<file path="config.mk">
export PLATFORM = asap7
export DESIGN_NAME = crack_scheduler_flat
export DESIGN_NICKNAME = d
export VERILOG_FILES = /design/src/rtl/crack_scheduler_if.sv /design/src/rtl/crack_scheduler.sv /design/src/flat_wrapper.sv
export SDC_FILE = /design/constraint.sdc
export NUM_CORES = 1
export LEC_CHECK = 0
export BUFFER_PORTS_ARGS = -buffer_cell BUFx3_ASAP7_75t_R
export CORE_ASPECT_RATIO = 1.25
export CORE_MARGIN = 0.5
export CORE_UTILIZATION = 40
export CORNER = TC
export CTS_CLUSTER_SIZE = 16
export DETAILED_ROUTE_END_ITERATION = 10
export PLACE_DENSITY_LB_ADDON = 0.15
export SYNTH_ARGS = -nofsm -noshare
export SYNTH_HDL_FRONTEND = slang
export SYNTH_SLANG_ARGS = --single-unit
</file>
<file path="constraint.sdc">
# times in ps, capacitances in fF
create_clock -name clk -period 403 [get_ports clk]
set_input_delay 60.45 -clock clk [delete_from_list [all_inputs] [get_ports clk]]
set_output_delay 60.45 -clock clk [all_outputs]
set_load 3 [all_outputs]
</file>
<file path="src/rtl/crack_scheduler_if.sv">
// ---------------------------------------------------------------------------
// crack_scheduler_if
// Groups the signals between the key-space scheduler, the board-level
// control FSM and the crack cores.
//   en/rdy/key/key_valid          : control FSM handshake and result
//   core_rdy/core_en/core_base    : per-core chunk dispatch
//   core_done/core_found/core_key : per-core chunk completion and hit report
//   core_abort                    : broadcast stop to all cores
// Modports:
//   slave  : the scheduler's view
//   master : the control FSM / core side (used by the testbench)
// ---------------------------------------------------------------------------
interface crack_scheduler_if #(
  parameter int NUM_CORES = 2,
  parameter int KEY_W     = 24
);
  logic                       en;
  logic                       rdy;
  logic [KEY_W-1:0]           key;
  logic                       key_valid;
  logic [NUM_CORES-1:0]       core_rdy;
  logic [NUM_CORES-1:0]       core_en;
  logic [NUM_CORES*KEY_W-1:0] core_base;
  logic [NUM_CORES-1:0]       core_done;
  logic [NUM_CORES-1:0]       core_found;
  logic [NUM_CORES*KEY_W-1:0] core_key;
  logic                       core_abort;

  modport slave (
    input  en, core_rdy, core_done, core_found, core_key,
    output rdy, key, key_valid, core_en, core_base, core_abort
  );

  modport master (
    output en, core_rdy, core_done, core_found, core_key,
    input  rdy, key, key_valid, core_en, core_base, core_abort
  );
endinterface

</file>
<file path="src/rtl/crack_scheduler.sv">
// ---------------------------------------------------------------------------
// crack_scheduler
// Key-space scheduler for the ARC4 brute-force cracker. The key range
// 0..KEY_MAX is cut into CHUNK-sized pieces that are handed round-robin to
// NUM_CORES crack cores. The first reported hit stops every core and the key
// is latched; if the space runs out with no hit the search ends with
// key_valid=0.
// Ports:
//   clk, rst       : system clock, synchronous active-high reset
//   bus (slave)    : control handshake en/rdy/key/key_valid and the per-core
//                    core_rdy/core_en/core_base/core_done/core_found/
//                    core_key/core_abort signals
//   chunks_done    : (only with CRACK_SCHED_PROGRESS_EN) number of chunks
//                    completed in the current/last search, saturating
// Optional feature macro: CRACK_SCHED_PROGRESS_EN
// ---------------------------------------------------------------------------
module crack_scheduler #(
  parameter int          NUM_CORES = 2,
  parameter int          KEY_W     = 24,
  parameter int unsigned CHUNK     = 32'h1000,
  parameter int unsigned KEY_MAX   = 2**KEY_W - 1
) (
  input  logic clk,
  input  logic rst,
`ifdef CRACK_SCHED_PROGRESS_EN
  output logic [KEY_W:0] chunks_done,
`endif
  crack_scheduler_if.slave bus
);

  // Extra headroom bit so next_base + CHUNK never wraps in the compare.
  localparam int EW = KEY_W + 2;
  localparam int BW = KEY_W + 1;
  localparam int PW = (NUM_CORES > 1) ? $clog2(NUM_CORES) : 1;
  localparam int OW = $clog2(NUM_CORES + 1);

  localparam logic [EW-1:0] CHUNK_E = EW'(CHUNK);
  localparam logic [EW-1:0] KMAX_E  = EW'(KEY_MAX);
  localparam logic [BW-1:0] CHUNK_B = BW'(CHUNK);

  typedef enum logic [1:0] {
    S_IDLE,
    S_RUN,
    S_ABORT
  } state_t;

  state_t state_q, state_d;

  logic [BW-1:0]              next_base_q;
  logic                       exhausted_q;
  logic [OW-1:0]              outstanding_q;
  logic [PW-1:0]              rr_ptr_q;
  logic [NUM_CORES-1:0]       core_en_q;
  logic [NUM_CORES*KEY_W-1:0] core_base_q;
  logic [KEY_W-1:0]           key_q;
  logic                       key_valid_q;

  logic                 start;
  logic                 hit;
  logic [KEY_W-1:0]     hit_key;
  logic [OW-1:0]        done_cnt;
  logic [NUM_CORES-1:0] eligible;
  logic                 pick_vld;
  logic [PW-1:0]        pick_idx;
  logic                 grant_vld;
  logic [PW-1:0]        grant_idx;
  logic [NUM_CORES-1:0] grant_oh;
  int                   idx;

  always_comb begin
    state_d   = state_q;
    start     = 1'b0;
    hit       = 1'b0;
    hit_key   = '0;
    done_cnt  = '0;
    pick_vld  = 1'b0;
    pick_idx  = '0;
    grant_vld = 1'b0;
    grant_idx = '0;
    grant_oh  = '0;
    idx       = 0;

    // Descending scan so the lowest reporting index wins.
    for (int i = NUM_CORES - 1; i >= 0; i--) begin
      if (bus.core_done[i] && bus.core_found[i]) begin
        hit     = 1'b1;
        hit_key = bus.core_key[i*KEY_W +: KEY_W];
      end
    end

    for (int i = 0; i < NUM_CORES; i++) begin
      done_cnt = done_cnt + OW'(bus.core_done[i]);
    end

    // A core granted last cycle still shows core_rdy=1 this cycle; mask it.
    eligible = bus.core_rdy & ~core_en_q;

    for (int k = 0; k < NUM_CORES; k++) begin
      idx = int'(rr_ptr_q) + k;
      if (idx >= NUM_CORES) idx = idx - NUM_CORES;
      if (!pick_vld && eligible[idx]) begin
        pick_vld = 1'b1;
        pick_idx = PW'(idx);
      end
    end

    case (state_q)
      S_IDLE: begin
        if (bus.en) begin
          start   = 1'b1;
          state_d = S_RUN;
        end
      end
      S_RUN: begin
        if (hit) begin
          state_d = S_ABORT;
        end else if (exhausted_q && outstanding_q == '0) begin
          state_d = S_IDLE;
        end else if (!exhausted_q && pick_vld) begin
          grant_vld = 1'b1;
          grant_idx = pick_idx;
        end
      end
      S_ABORT: begin
        if (&bus.core_rdy) state_d = S_IDLE;
      end
      default: state_d = S_IDLE;
    endcase

    grant_oh[grant_idx] = grant_vld;
  end

  always_ff @(posedge clk) begin
    if (rst) state_q <= S_IDLE;
    else     state_q <= state_d;
  end

  always_ff @(posedge clk) begin
    if (rst) begin
      next_base_q   <= '0;
      exhausted_q   <= 1'b0;
      outstanding_q <= '0;
      rr_ptr_q      <= '0;
      core_en_q     <= '0;
      core_base_q   <= '0;
      key_q         <= '0;
      key_valid_q   <= 1'b0;
    end else begin
      core_en_q <= grant_oh;
      if (start) begin
        key_q         <= '0;
        key_valid_q   <= 1'b0;
        next_base_q   <= '0;
        outstanding_q <= '0;
        exhausted_q   <= 1'b0;
      end
      if (state_q == S_RUN) begin
        outstanding_q <= outstanding_q + OW'(grant_vld) - done_cnt;
        if (grant_vld) begin
          core_base_q[grant_idx*KEY_W +: KEY_W] <= next_base_q[KEY_W-1:0];
          next_base_q <= next_base_q + CHUNK_B;
          if (grant_idx == PW'(NUM_CORES - 1)) rr_ptr_q <= '0;
          else                                 rr_ptr_q <= grant_idx + 1'b1;
          if ({1'b0, next_base_q} + CHUNK_E > KMAX_E) exhausted_q <= 1'b1;
        end
        if (hit) begin
          key_q       <= hit_key;
          key_valid_q <= 1'b1;
        end
      end
    end
  end

`ifdef CRACK_SCHED_PROGRESS_EN
  logic [KEY_W+1:0] chunks_sum;

  always_comb begin
    chunks_sum = {1'b0, chunks_done} + (KEY_W+2)'(done_cnt);
  end

  always_ff @(posedge clk) begin
    if (rst || start) begin
      chunks_done <= '0;
    end else if (state_q == S_RUN) begin
      if (chunks_sum[KEY_W+1]) chunks_done <= '1;
      else                     chunks_done <= chunks_sum[KEY_W:0];
    end
  end
`endif

  assign bus.rdy        = (state_q == S_IDLE);
  assign bus.core_abort = (state_q == S_ABORT);
  assign bus.key        = key_q;
  assign bus.key_valid  = key_valid_q;
  assign bus.core_en    = core_en_q;
  assign bus.core_base  = core_base_q;

endmodule

</file>
<file path="src/flat_wrapper.sv">
// flat-port wrapper written by rule: the top's interface ports become plain ports
module crack_scheduler_flat 
#(
  parameter int          NUM_CORES = 2,
  parameter int          KEY_W     = 24,
  parameter int unsigned CHUNK     = 32'h1000,
  parameter int unsigned KEY_MAX   = 2**KEY_W - 1
)
  (clk, rst, bus_en, bus_core_rdy, bus_core_done, bus_core_found, bus_core_key, bus_rdy, bus_key, bus_key_valid, bus_core_en, bus_core_base, bus_core_abort);
  crack_scheduler_if #(.NUM_CORES(NUM_CORES), .KEY_W(KEY_W)) bus_i ();
  input  logic clk;
  input  logic rst;
  input wire logic [$bits(bus_i.en)-1:0] bus_en;
  input wire logic [$bits(bus_i.core_rdy)-1:0] bus_core_rdy;
  input wire logic [$bits(bus_i.core_done)-1:0] bus_core_done;
  input wire logic [$bits(bus_i.core_found)-1:0] bus_core_found;
  input wire logic [$bits(bus_i.core_key)-1:0] bus_core_key;
  output wire logic [$bits(bus_i.rdy)-1:0] bus_rdy;
  output wire logic [$bits(bus_i.key)-1:0] bus_key;
  output wire logic [$bits(bus_i.key_valid)-1:0] bus_key_valid;
  output wire logic [$bits(bus_i.core_en)-1:0] bus_core_en;
  output wire logic [$bits(bus_i.core_base)-1:0] bus_core_base;
  output wire logic [$bits(bus_i.core_abort)-1:0] bus_core_abort;
  assign bus_i.en = bus_en;
  assign bus_i.core_rdy = bus_core_rdy;
  assign bus_i.core_done = bus_core_done;
  assign bus_i.core_found = bus_core_found;
  assign bus_i.core_key = bus_core_key;
  assign bus_rdy = bus_i.rdy;
  assign bus_key = bus_i.key;
  assign bus_key_valid = bus_i.key_valid;
  assign bus_core_en = bus_i.core_en;
  assign bus_core_base = bus_i.core_base;
  assign bus_core_abort = bus_i.core_abort;
  crack_scheduler #(.NUM_CORES(NUM_CORES), .KEY_W(KEY_W), .CHUNK(CHUNK), .KEY_MAX(KEY_MAX)) u_core (.clk(clk), .rst(rst), .bus(bus_i));
endmodule
</file>
# After elaboration in Yosys (flattened, before gate mapping)
# Index checks and enable logic that the tools add are counted.
# totals
reg_bits	106
output_inout_bits	77
elab_cells	101
# op_classes
add_sub_neg	10
mul	1
magnitude_cmp	7
n_eq_ne	5
n_shift	2
mux	50
bitwise	3
reduce_logical	14
# op_table
op	n
24-bit 2-to-1 mux	5
25-bit 2-to-1 mux	3
32-bit by 3-bit < comparator with 1-bit output (second input constant)	2
32-bit 2-to-1 mux	2
48-bit bitwise mux	1
24-bit by 34-bit variable shift with 48-bit output (first input constant)	1
24-bit by 34-bit indexed part select with 48-bit output	1
6-bit negator with 34-bit output	1
32-bit by 3-bit >= comparator with 1-bit output (second input constant)	1
32-bit by 3-bit subtractor with 32-bit output (second input constant)	1
1-bit 2-to-1 mux	31
25-bit by 13-bit adder with 26-bit output (second input constant)	1
26-bit by 24-bit > comparator with 1-bit output (second input constant)	1
25-bit by 13-bit adder with 25-bit output (second input constant)	1
2-bit 2-to-1 mux	6
1-bit logical AND	6
2-bit one-hot mux with 3 select lines	1
2-bit AND	2
2-bit zero test	2
2-bit AND reduction	2
1-bit by 2-bit multiplier with 3-bit output (second input constant)	1
3-bit by 1-bit != test with 1-bit output (second input constant)	1
3-bit AND reduction	1
1-bit by 2-bit subtractor with 3-bit output (second input constant)	1
16 further kinds	17

# Depth between registers and ports, before layout
# Gate-level depths: netlist (run 1).
# depth
ltp_word	19
ltp_mapped	11
mapped_depth_nobuf	8

# Worst setup path before layout (run 1)
# No wires, ideal clock.
# synth_path
path_type	input to register
start	in bus_core_found[0]
end	reg u_core.outstanding_q[1]
setup_time_ps	21.1
arrival_time_ps	418.5
required_time_ps	381.9
slack_ps	-36.5
stages	11
n_path_buf	3
cell_sequence	BUFx3 > AO22x2 > OR5x2 > INVx4 > BUFx12f > BUFx6f > FAx1 > NOR2x1 > XNOR2x2 > OR3x1 > AOI221x1
# synth_between
elab_chain_len	7
# synth_lines
item	line	rtl
start, declared	flat_wrapper.sv:16	input wire logic [$bits(bus_i.core_found)-1:0] bus_core_found;
1-bit logical AND	crack_scheduler.sv:85	if (bus.core_done[i] && bus.core_found[i]) begin
1-bit 2-to-1 mux	crack_scheduler.sv:85	
1-bit 2-to-1 mux	crack_scheduler.sv:115	if (hit) begin
1-bit 2-to-1 mux	crack_scheduler.sv:107	case (state_q)
2-bit by 1-bit adder with 2-bit output	crack_scheduler.sv:158	outstanding_q <= outstanding_q + OW'(grant_vld) - done_cnt;
2-bit subtractor	crack_scheduler.sv:158	
2-bit 2-to-1 mux	crack_scheduler.sv:157	if (state_q == S_RUN) begin
end signal, assigned	crack_scheduler.sv:158	
end, declared	crack_scheduler.sv:51	logic [OW-1:0] outstanding_q;
# No other way between the ends.
# A chain may end at the register's enable or synchronous reset.

# Worst setup path after layout (run 1)
# layout_path
start	reg u_core.core_en_q[1], in the netlist u_core.bus.core_en[1]
end	reg u_core.outstanding_q[1]
# layout_between
elab_chain_len	17
elab_cells_between_ends	20
cone_classes	add/sub: 2; mux: 13; bitwise: 2; reduce/logical: 3
# layout_lines
item	line	rtl
start, declared	crack_scheduler.sv:53	logic [NUM_CORES-1:0] core_en_q;
start signal, assigned	crack_scheduler.sv:149	core_en_q <= grant_oh;
2-bit inverter (*)	crack_scheduler.sv:96	eligible = bus.core_rdy & ~core_en_q;
2-bit AND (*)	crack_scheduler.sv:96	
1-bit 2-to-1 mux (not written as such) (3 in a row)	crack_scheduler.sv:101	if (!pick_vld && eligible[idx]) begin
1-bit 2-to-1 mux	crack_scheduler.sv:101	
1-bit zero test	crack_scheduler.sv:101	
1-bit logical AND	crack_scheduler.sv:101	
1-bit 2-to-1 mux (*)	crack_scheduler.sv:101	
1-bit logical AND (*)	crack_scheduler.sv:119	end else if (!exhausted_q && pick_vld) begin
1-bit 2-to-1 mux (*)	crack_scheduler.sv:119	
1-bit 2-to-1 mux (*)	crack_scheduler.sv:117	end else if (exhausted_q && outstanding_q == '0) begin
1-bit 2-to-1 mux (*)	crack_scheduler.sv:115	
1-bit 2-to-1 mux (*)	crack_scheduler.sv:107	
2-bit by 1-bit adder with 2-bit output (*)	crack_scheduler.sv:158	
2-bit subtractor (*)	crack_scheduler.sv:158	
2-bit 2-to-1 mux (*)	crack_scheduler.sv:157	
# Mark *: on every way between the ends. The rest lies on a longest branch, timed or not. The select of a mux whose other input is x is not followed.

==> results.py, run 1 <==
metrics = {
    "run_status": {
        "outcome": "completed",
    },
    "synth": {
        "synth_area_um2": 75.1,
        "postSynthCellCount": 591,
        "synth_area_leader_cell": "DFFHQNx1",
        "ys.flop_type": "DFFHQNx1",
        "synthesis.nets": 649,
        "synth.yosys.warnings": 1,
        "synth.distinct_cells": 39,
        "ys_seq_area_share_pct": 41.2,
        "synthTopCellsByArea": "DFFHQNx1 (41%), INVx1 (6.7%), AND3x1 (6.4%)",
        "synth_top_area_share_pct": 41.2,
        "avgSynthCellArea_um2": 0.127,
        "synth_async_sr_flop_share_pct": 0,
        "synth_seq_cells": 106,
    },
    "sta": {
        "min_period_over_period_pct": 88.8,
        "slew_violations": 0,
        "tightest_slew_ps": 167,
        "hold_viol_final": 0,
        "tns_ps": 0,
        "rsz0062_at_grt": "false",
        "worst_slew_margin_rel_pct": 47.7,
        "fmax_mhz": 2790,
        "finalSetupViolCount": 0,
        "fin_crit_ps": 358,
        "fin_skew_ps": 4.58,
    },
    "grt": {
        "grt_max_degree": 58,
        "grt_pass1_vias": 5392,
        "grt_pass1_wl_um": 2590,
        "grtUsageTotal_pct": 9.26,
        "grt_overflow": 0,
    },
    "floorplanning": {
        "io_pins": 134,
        "rows": 56,
        "die_h_um": 16.3,
        "initial_core_util_pct": 40.7,
        "die_area_um2": 216,
        "coreArea_um2": 185,
        "fp.dieW_um": 13.3,
    },
    "drt": {
        "drt_iter0_drc": 97,
        "routed_wl_um": 1610,
        "drtPass1Iterations": 4,
        "via_per_inst": 6.72,
        "vias": 5504,
        "drcViolationCount": 0,
        "post_drt_wl_per_cell_um": 1.97,
        "ant_nets": 0,
    },
    "worst_setup_path": {
        "critPathLaunch": "u_core.bus.core_en[1]$_SDFF_PP0_",
        "cp_slowest_cell": "OR5x2",
        "rr_worst_depth": 8,
        "critPathArrivalTime_ps": 408,
        "rr_startpoint": "u_core.bus.core_en[1]$_SDFF_PP0_",
        "rrSetupSlack_ps": 45,
        "worstPathCellList": "AOI22x1 -> OR5x2 -> INVx4 -> FAx1 -> NOR2x1 -> XNOR2x2 -> OR3x1 -> AOI221x1",
        "critPathCapture": "u_core.outstanding_q[1]$_SDFFE_PP0P_",
        "r2r_end": "u_core.outstanding_q[1]$_SDFFE_PP0P_",
        "cp_max_fo": 4,
        "crit_type": "register to register",
        "crit_required_ps": 453,
        "cpPeakStageDelay_ps": 71,
        "path_delay_family": "simple AND/OR/NAND/NOR gates",
        "cp_num_buf_inv": 1,
        "critical_path_depth": 8,
        "endpoint_kind": "register",
        "start_kind": "register",
    },
    "pwr": {
        "vdd.ir_drop.worst_mv": 2.61,
        "powerDensity_nw_per_um2": 7540,
        "total_leakage_power_nw": 85.8,
    },
    "flow_run": {
        "cap_violations": 0,
    },
    "clock_network": {
        "clockBufferDepth": 2,
        "cts_tree": "done",
        "clk-insertion-delay-late_ps": 67,
        "cts_made_buffers": 9,
        "cts_setup_buffers": 0,
        "clock-root-buffer": "BUFx4",
        "clkSlewWorstSetupHoldPaths_ps": 31,
        "cts_sinks": 106,
        "cts_resized": 0,
        "ctsHoldBuffers": 0,
        "htree_levels": 3,
    },
    "place": {
        "portBuffers": 133,
        "dp_cells": 803,
        "place_congestion": 0.551,
        "dp_hpwl_um": 1150,
    },
    "finish": {
        "fin_cells": 819,
        "mostFrequentLayoutCell": "BUFx3",
        "final_cell_mix": "BUFx3 (147), INVx1 (115), DFFHQNx1 (106), AND3x1 (55), AO21x1 (39)",
        "drive_above_1_share_pct": 33.0,
        "area_growth_syn_to_layout_pct": 19.6,
        "antenna_cells": 0,
        "layout.nets": 760,
        "postLayoutCoreUtil_pct": 48.6,
        "fillers": 1002,
    },
    "worst_hold_path": {
        "min_path_type": "input pin to register",
    },
}
-- stage by stage --
step	setup slack (ps)	hold WS, ps	cell area (µm²)	total power, mW
2_1_floorplan	-22.3	55.5	75.5	0.442
3_3_place_gp	27.9	58.2	87.4	0.474
3_5_place_dp	28.1	57.9	87.4	0.475
4_1_cts	44.9	25.4	89.8	0.681
5_1_grt	32.3	22.7	89.8	0.695
6_report	45.2	27.0	89.8	0.676
-- how the worst min path moves through the flow --
stage	cells past startpoint	startpoint	endpoint	slack [ps]
4_1_cts	4	bus_core_key[33]	u_core.bus.key[9]$_SDFF_PP0_	25
3_5_place_dp	1	u_core.bus.core_base[8]$_SDFFE_PP0P_	u_core.bus.core_base[8]$_SDFFE_PP0P_	58
2_1_floorplan	1	u_core.next_base_q[0]$_SDFFE_PP0P_	u_core.next_base_q[0]$_SDFFE_PP0P_	55
3_3_place_gp	1	u_core.next_base_q[0]$_SDFFE_PP0P_	u_core.next_base_q[0]$_SDFFE_PP0P_	58
5_1_grt	4	bus_core_key[40]	u_core.bus.key[16]$_SDFF_PP0_	23
6_report	4	bus_core_key[41]	u_core.bus.key[17]$_SDFF_PP0_	27
-- sequential cells by signal, summed over array words and instances, names as in the netlist --
register              count
u_core.exhausted_q        1
u_core.bus.core_base     48
u_core.rr_ptr_q           1
u_core.state_q            2
u_core.bus.core_en        2
u_core.bus.key_valid      1
u_core.next_base_q       25
u_core.outstanding_q      2
u_core.bus.key           24
-- cells in the mapped netlist (8+ instances only) --
cell      count
DFFHQNx1    106
AO21x1       39
NAND2x1      13
BUFx2        40
OA211x2      30
INVx1       115
AOI21x1      25
AND3x1       55
AND2x2       21
NOR2x1       23
OR4x1         8
OR3x1        22
AOI211x1     25
OAI22x1      16
-- power breakdown --
| group | switching [mW] | internal [mW] |
|---|---|---|
| combinational | 0.0712 | 0.0553 |
| clock | 0.107 | 0.108 |
| sequential | 0.00672 | 0.327 |
-- routing by layer --
metal	track usage, %	up-vias	wire length, µm
M1	-	2207	-
M2	19.9	2907	590
M3	19.7	313	840
M4	1.98	77	115
M5	3.36	0	65
M6	0	0	0
M7	0	-	0
-- cells by family after synthesis --
| logic type | Yosys count | share of synthesized area, % |
|---|---|---|
| flops | 106 | 41.2 |
| xor+xnor | 2 | 0.427 |
| fa+ha+maj | 1 | 0.272 |
| compound gates | 154 | 25.6 |
| simple gates | 164 | 20.5 |
| buf+inv | 164 | 12.1 |
-- layout make-up --
cell class | count | area [µm²] | area share [%]
tap | 112 | 3.27 | 3.64
inverter | 116 | 5.12 | 5.70
clock buffer | 13 | 2.11 | 2.36
clock inverter | 3 | 0.262 | 0.292
timing repair buffer | 148 | 13.0 | 14.5
multi-input combinational | 321 | 35.1 | 39.1
sequential | 106 | 30.9 | 34.4
-- worst min-delay path, cell delays in order --
cell and delay [ps]:
BUFx3 14, AOI21x1 11, OAI22x1 8, AND2x2 18
No activity file was read; power rests on OpenSTA's default activity.
==> run 2, diff against run 1 <==
==> constraint.sdc (replaced) <==
# times in ps, capacitances in fF
create_clock -name clk -period 403 [get_ports clk]
set_input_delay 40.3 -clock clk [delete_from_list [all_inputs] [get_ports clk]]
set_output_delay 40.3 -clock clk [all_outputs]
set_load 3 [all_outputs]
==> results.py, run 2 (same netlist as run 1, synthesis figures left out) <==
metrics = {
    "drt": {
        "dr_wl_m4_um": 112,
        "drcViolationCount": 0,
        "route.m3.wl_um": 835,
        "vias": 5557,
        "ant_nets": 0,
        "routed_wl_um": 1620,
        "drt-m2-wl_um": 603,
        "drtPass1Iterations": 4,
        "top_layer": "M5",
        "post_drt_wl_per_cell_um": 1.98,
        "drt_iter0_drc": 102,
        "via_per_inst": 6.80,
    },
    "finish": {
        "final_cell_mix": "BUFx3 (146), INVx1 (114), DFFHQNx1 (106), AND3x1 (55), AO21x1 (39)",
        "area_growth_syn_to_layout_pct": 18.8,
        "fin_area_um2": 89.2,
        "fin_cells": 817,
        "postLayoutCoreUtil_pct": 48.4,
        "drive_above_1_share_pct": 32.9,
        "mostFrequentLayoutCell": "BUFx3",
        "layout.nets": 759,
        "antenna_cells": 0,
        "largest_register_ffs": 48,
    },
    "worst_setup_path": {
        "rr_startpoint": "u_core.bus.core_en[0]$_SDFF_PP0_",
        "endpoint_kind": "register",
        "start_kind": "register",
        "critPathLaunch": "u_core.bus.core_en[0]$_SDFF_PP0_",
        "crit_type": "register to register",
        "crit_required_ps": 454,
        "rr_worst_depth": 6,
        "critPathArrivalTime_ps": 411,
        "cp_max_fo": 57,
    },
    "clock_network": {
        "clkSlewWorstSetupHoldPaths_ps": 31,
        "cts_sinks": 106,
        "clockBufferDepth": 2,
        "cts_setup_buffers": 0,
        "cts_resized": 0,
        "cts_tree": "done",
        "clk-insertion-delay-late_ps": 68,
        "clock-root-buffer": "BUFx4",
        "ctsHoldBuffers": 1,
        "htree_levels": 3,
        "cts_made_buffers": 9,
    },
    "floorplanning": {
        "coreArea_um2": 185,
        "fp.dieW_um": 13.3,
        "rows": 56,
        "die_h_um": 16.3,
        "die_area_um2": 216,
        "initial_core_util_pct": 40.7,
        "io_pins": 134,
    },
    "place": {
        "portBuffers": 133,
        "dp_cells": 801,
        "place_area_um2": 87.2,
        "dp_hpwl_um": 1170,
        "place_congestion": 0.559,
    },
    "grt": {
        "grt_max_degree": 58,
        "grtUsageTotal_pct": 9.25,
        "grt_overflow": 0,
        "grt_pass1_vias": 5348,
        "grt_pass1_wl_um": 2570,
    },
    "pwr": {
        "power_switching_mw": 0.185,
        "swShare_pct": 28.4,
        "power.share.sequential_pct": 51.4,
        "powerDensity_nw_per_um2": 7290,
        "vdd.ir_drop.worst_mv": 1.96,
        "total_leakage_power_nw": 84.7,
        "p_int_mw": 0.465,
        "combPwrFrac_pct": 19.4,
        "clock_power_share_pct": 29.2,
    },
    "sta": {
        "fmax_mhz": 2780,
        "hold_viol_final": 0,
        "rsz0062_at_grt": "false",
        "tns_ps": 0,
        "fin_skew_ps": 5.08,
        "finalSetupViolCount": 0,
        "slew_violations": 0,
        "tightest_slew_ps": 185,
        "worst_slew_margin_rel_pct": 42.2,
        "whs_ps": 6.29,
        "fin_crit_ps": 360,
        "min_period_over_period_pct": 89.3,
    },
    "worst_hold_path": {
        "min_path_type": "input pin to register",
        "worstHoldStart": "bus_core_key[42]",
        "hold_path_depth": 4,
    },
    "run_status": {
        "outcome": "completed",
    },
    "flow_run": {
        "cap_violations": 0,
    },
}
==> run 2: cell count changes in the layout (fill, tap and decap cells not counted), sizes merged <==
cell / change
BUF: -2
==> run 2: metal layers <==
layer,track usage [%],up-vias
M6,0,0
M2,19.9,2964
M3,19.4,304
M5,3.26,0
M4,2.40,85
M7,0,-
M1,-,2204
==> run 2: layout make-up <==
cell class / instances / area, µm²
sequential: 106 / 30.9
clock inverter: 3 / 0.350
inverter: 116 / 5.13
clock buffer: 12 / 1.63
tap: 112 / 3.27
fill: 997 / 95.3
timing repair buffer: 147 / 12.8
multi-input combinational: 321 / 35.1
==> run 2: final timing paths <==
check,to,slack (ps)
setup reg to reg,u_core.bus.core_base[6]$_SDFFE_PP0P_,43
hold reg to reg,u_core.bus.core_base[10]$_SDFFE_PP0P_,58
setup / recovery,u_core.bus.core_base[6]$_SDFFE_PP0P_,43
hold / removal,u_core.bus.key[18]$_SDFF_PP0_,6
==> run 2: critical path, stage by stage (launching register included) <==
cell      delay [ps]
DFFHQNx1          69
AOI22x1           19
OR5x2             71
INVx4             14
BUFx3             66
NAND2x2           68
AOI211x1          25
==> run 2: power groups by stage <==
stage / Sequential [mW] / Clock [mW] / Combinational (mW)
after CTS: 0.334 / 0.193 / 0.127
after detailed placement: 0.348 / 0 / 0.126
after global placement: 0.348 / 0 / 0.125
final: 0.334 / 0.190 / 0.126
after floorplan: 0.347 / 0 / 0.0955
after global routing: 0.335 / 0.201 / 0.132
==> run 2: stage by stage <==
step	setup WS [ps]	power, mW
floorplan	-3.63	0.443
global placement	44.2	0.474
detailed placement	42.5	0.474
CTS	41.4	0.654
global route	25.9	0.668
finish	43.2	0.650
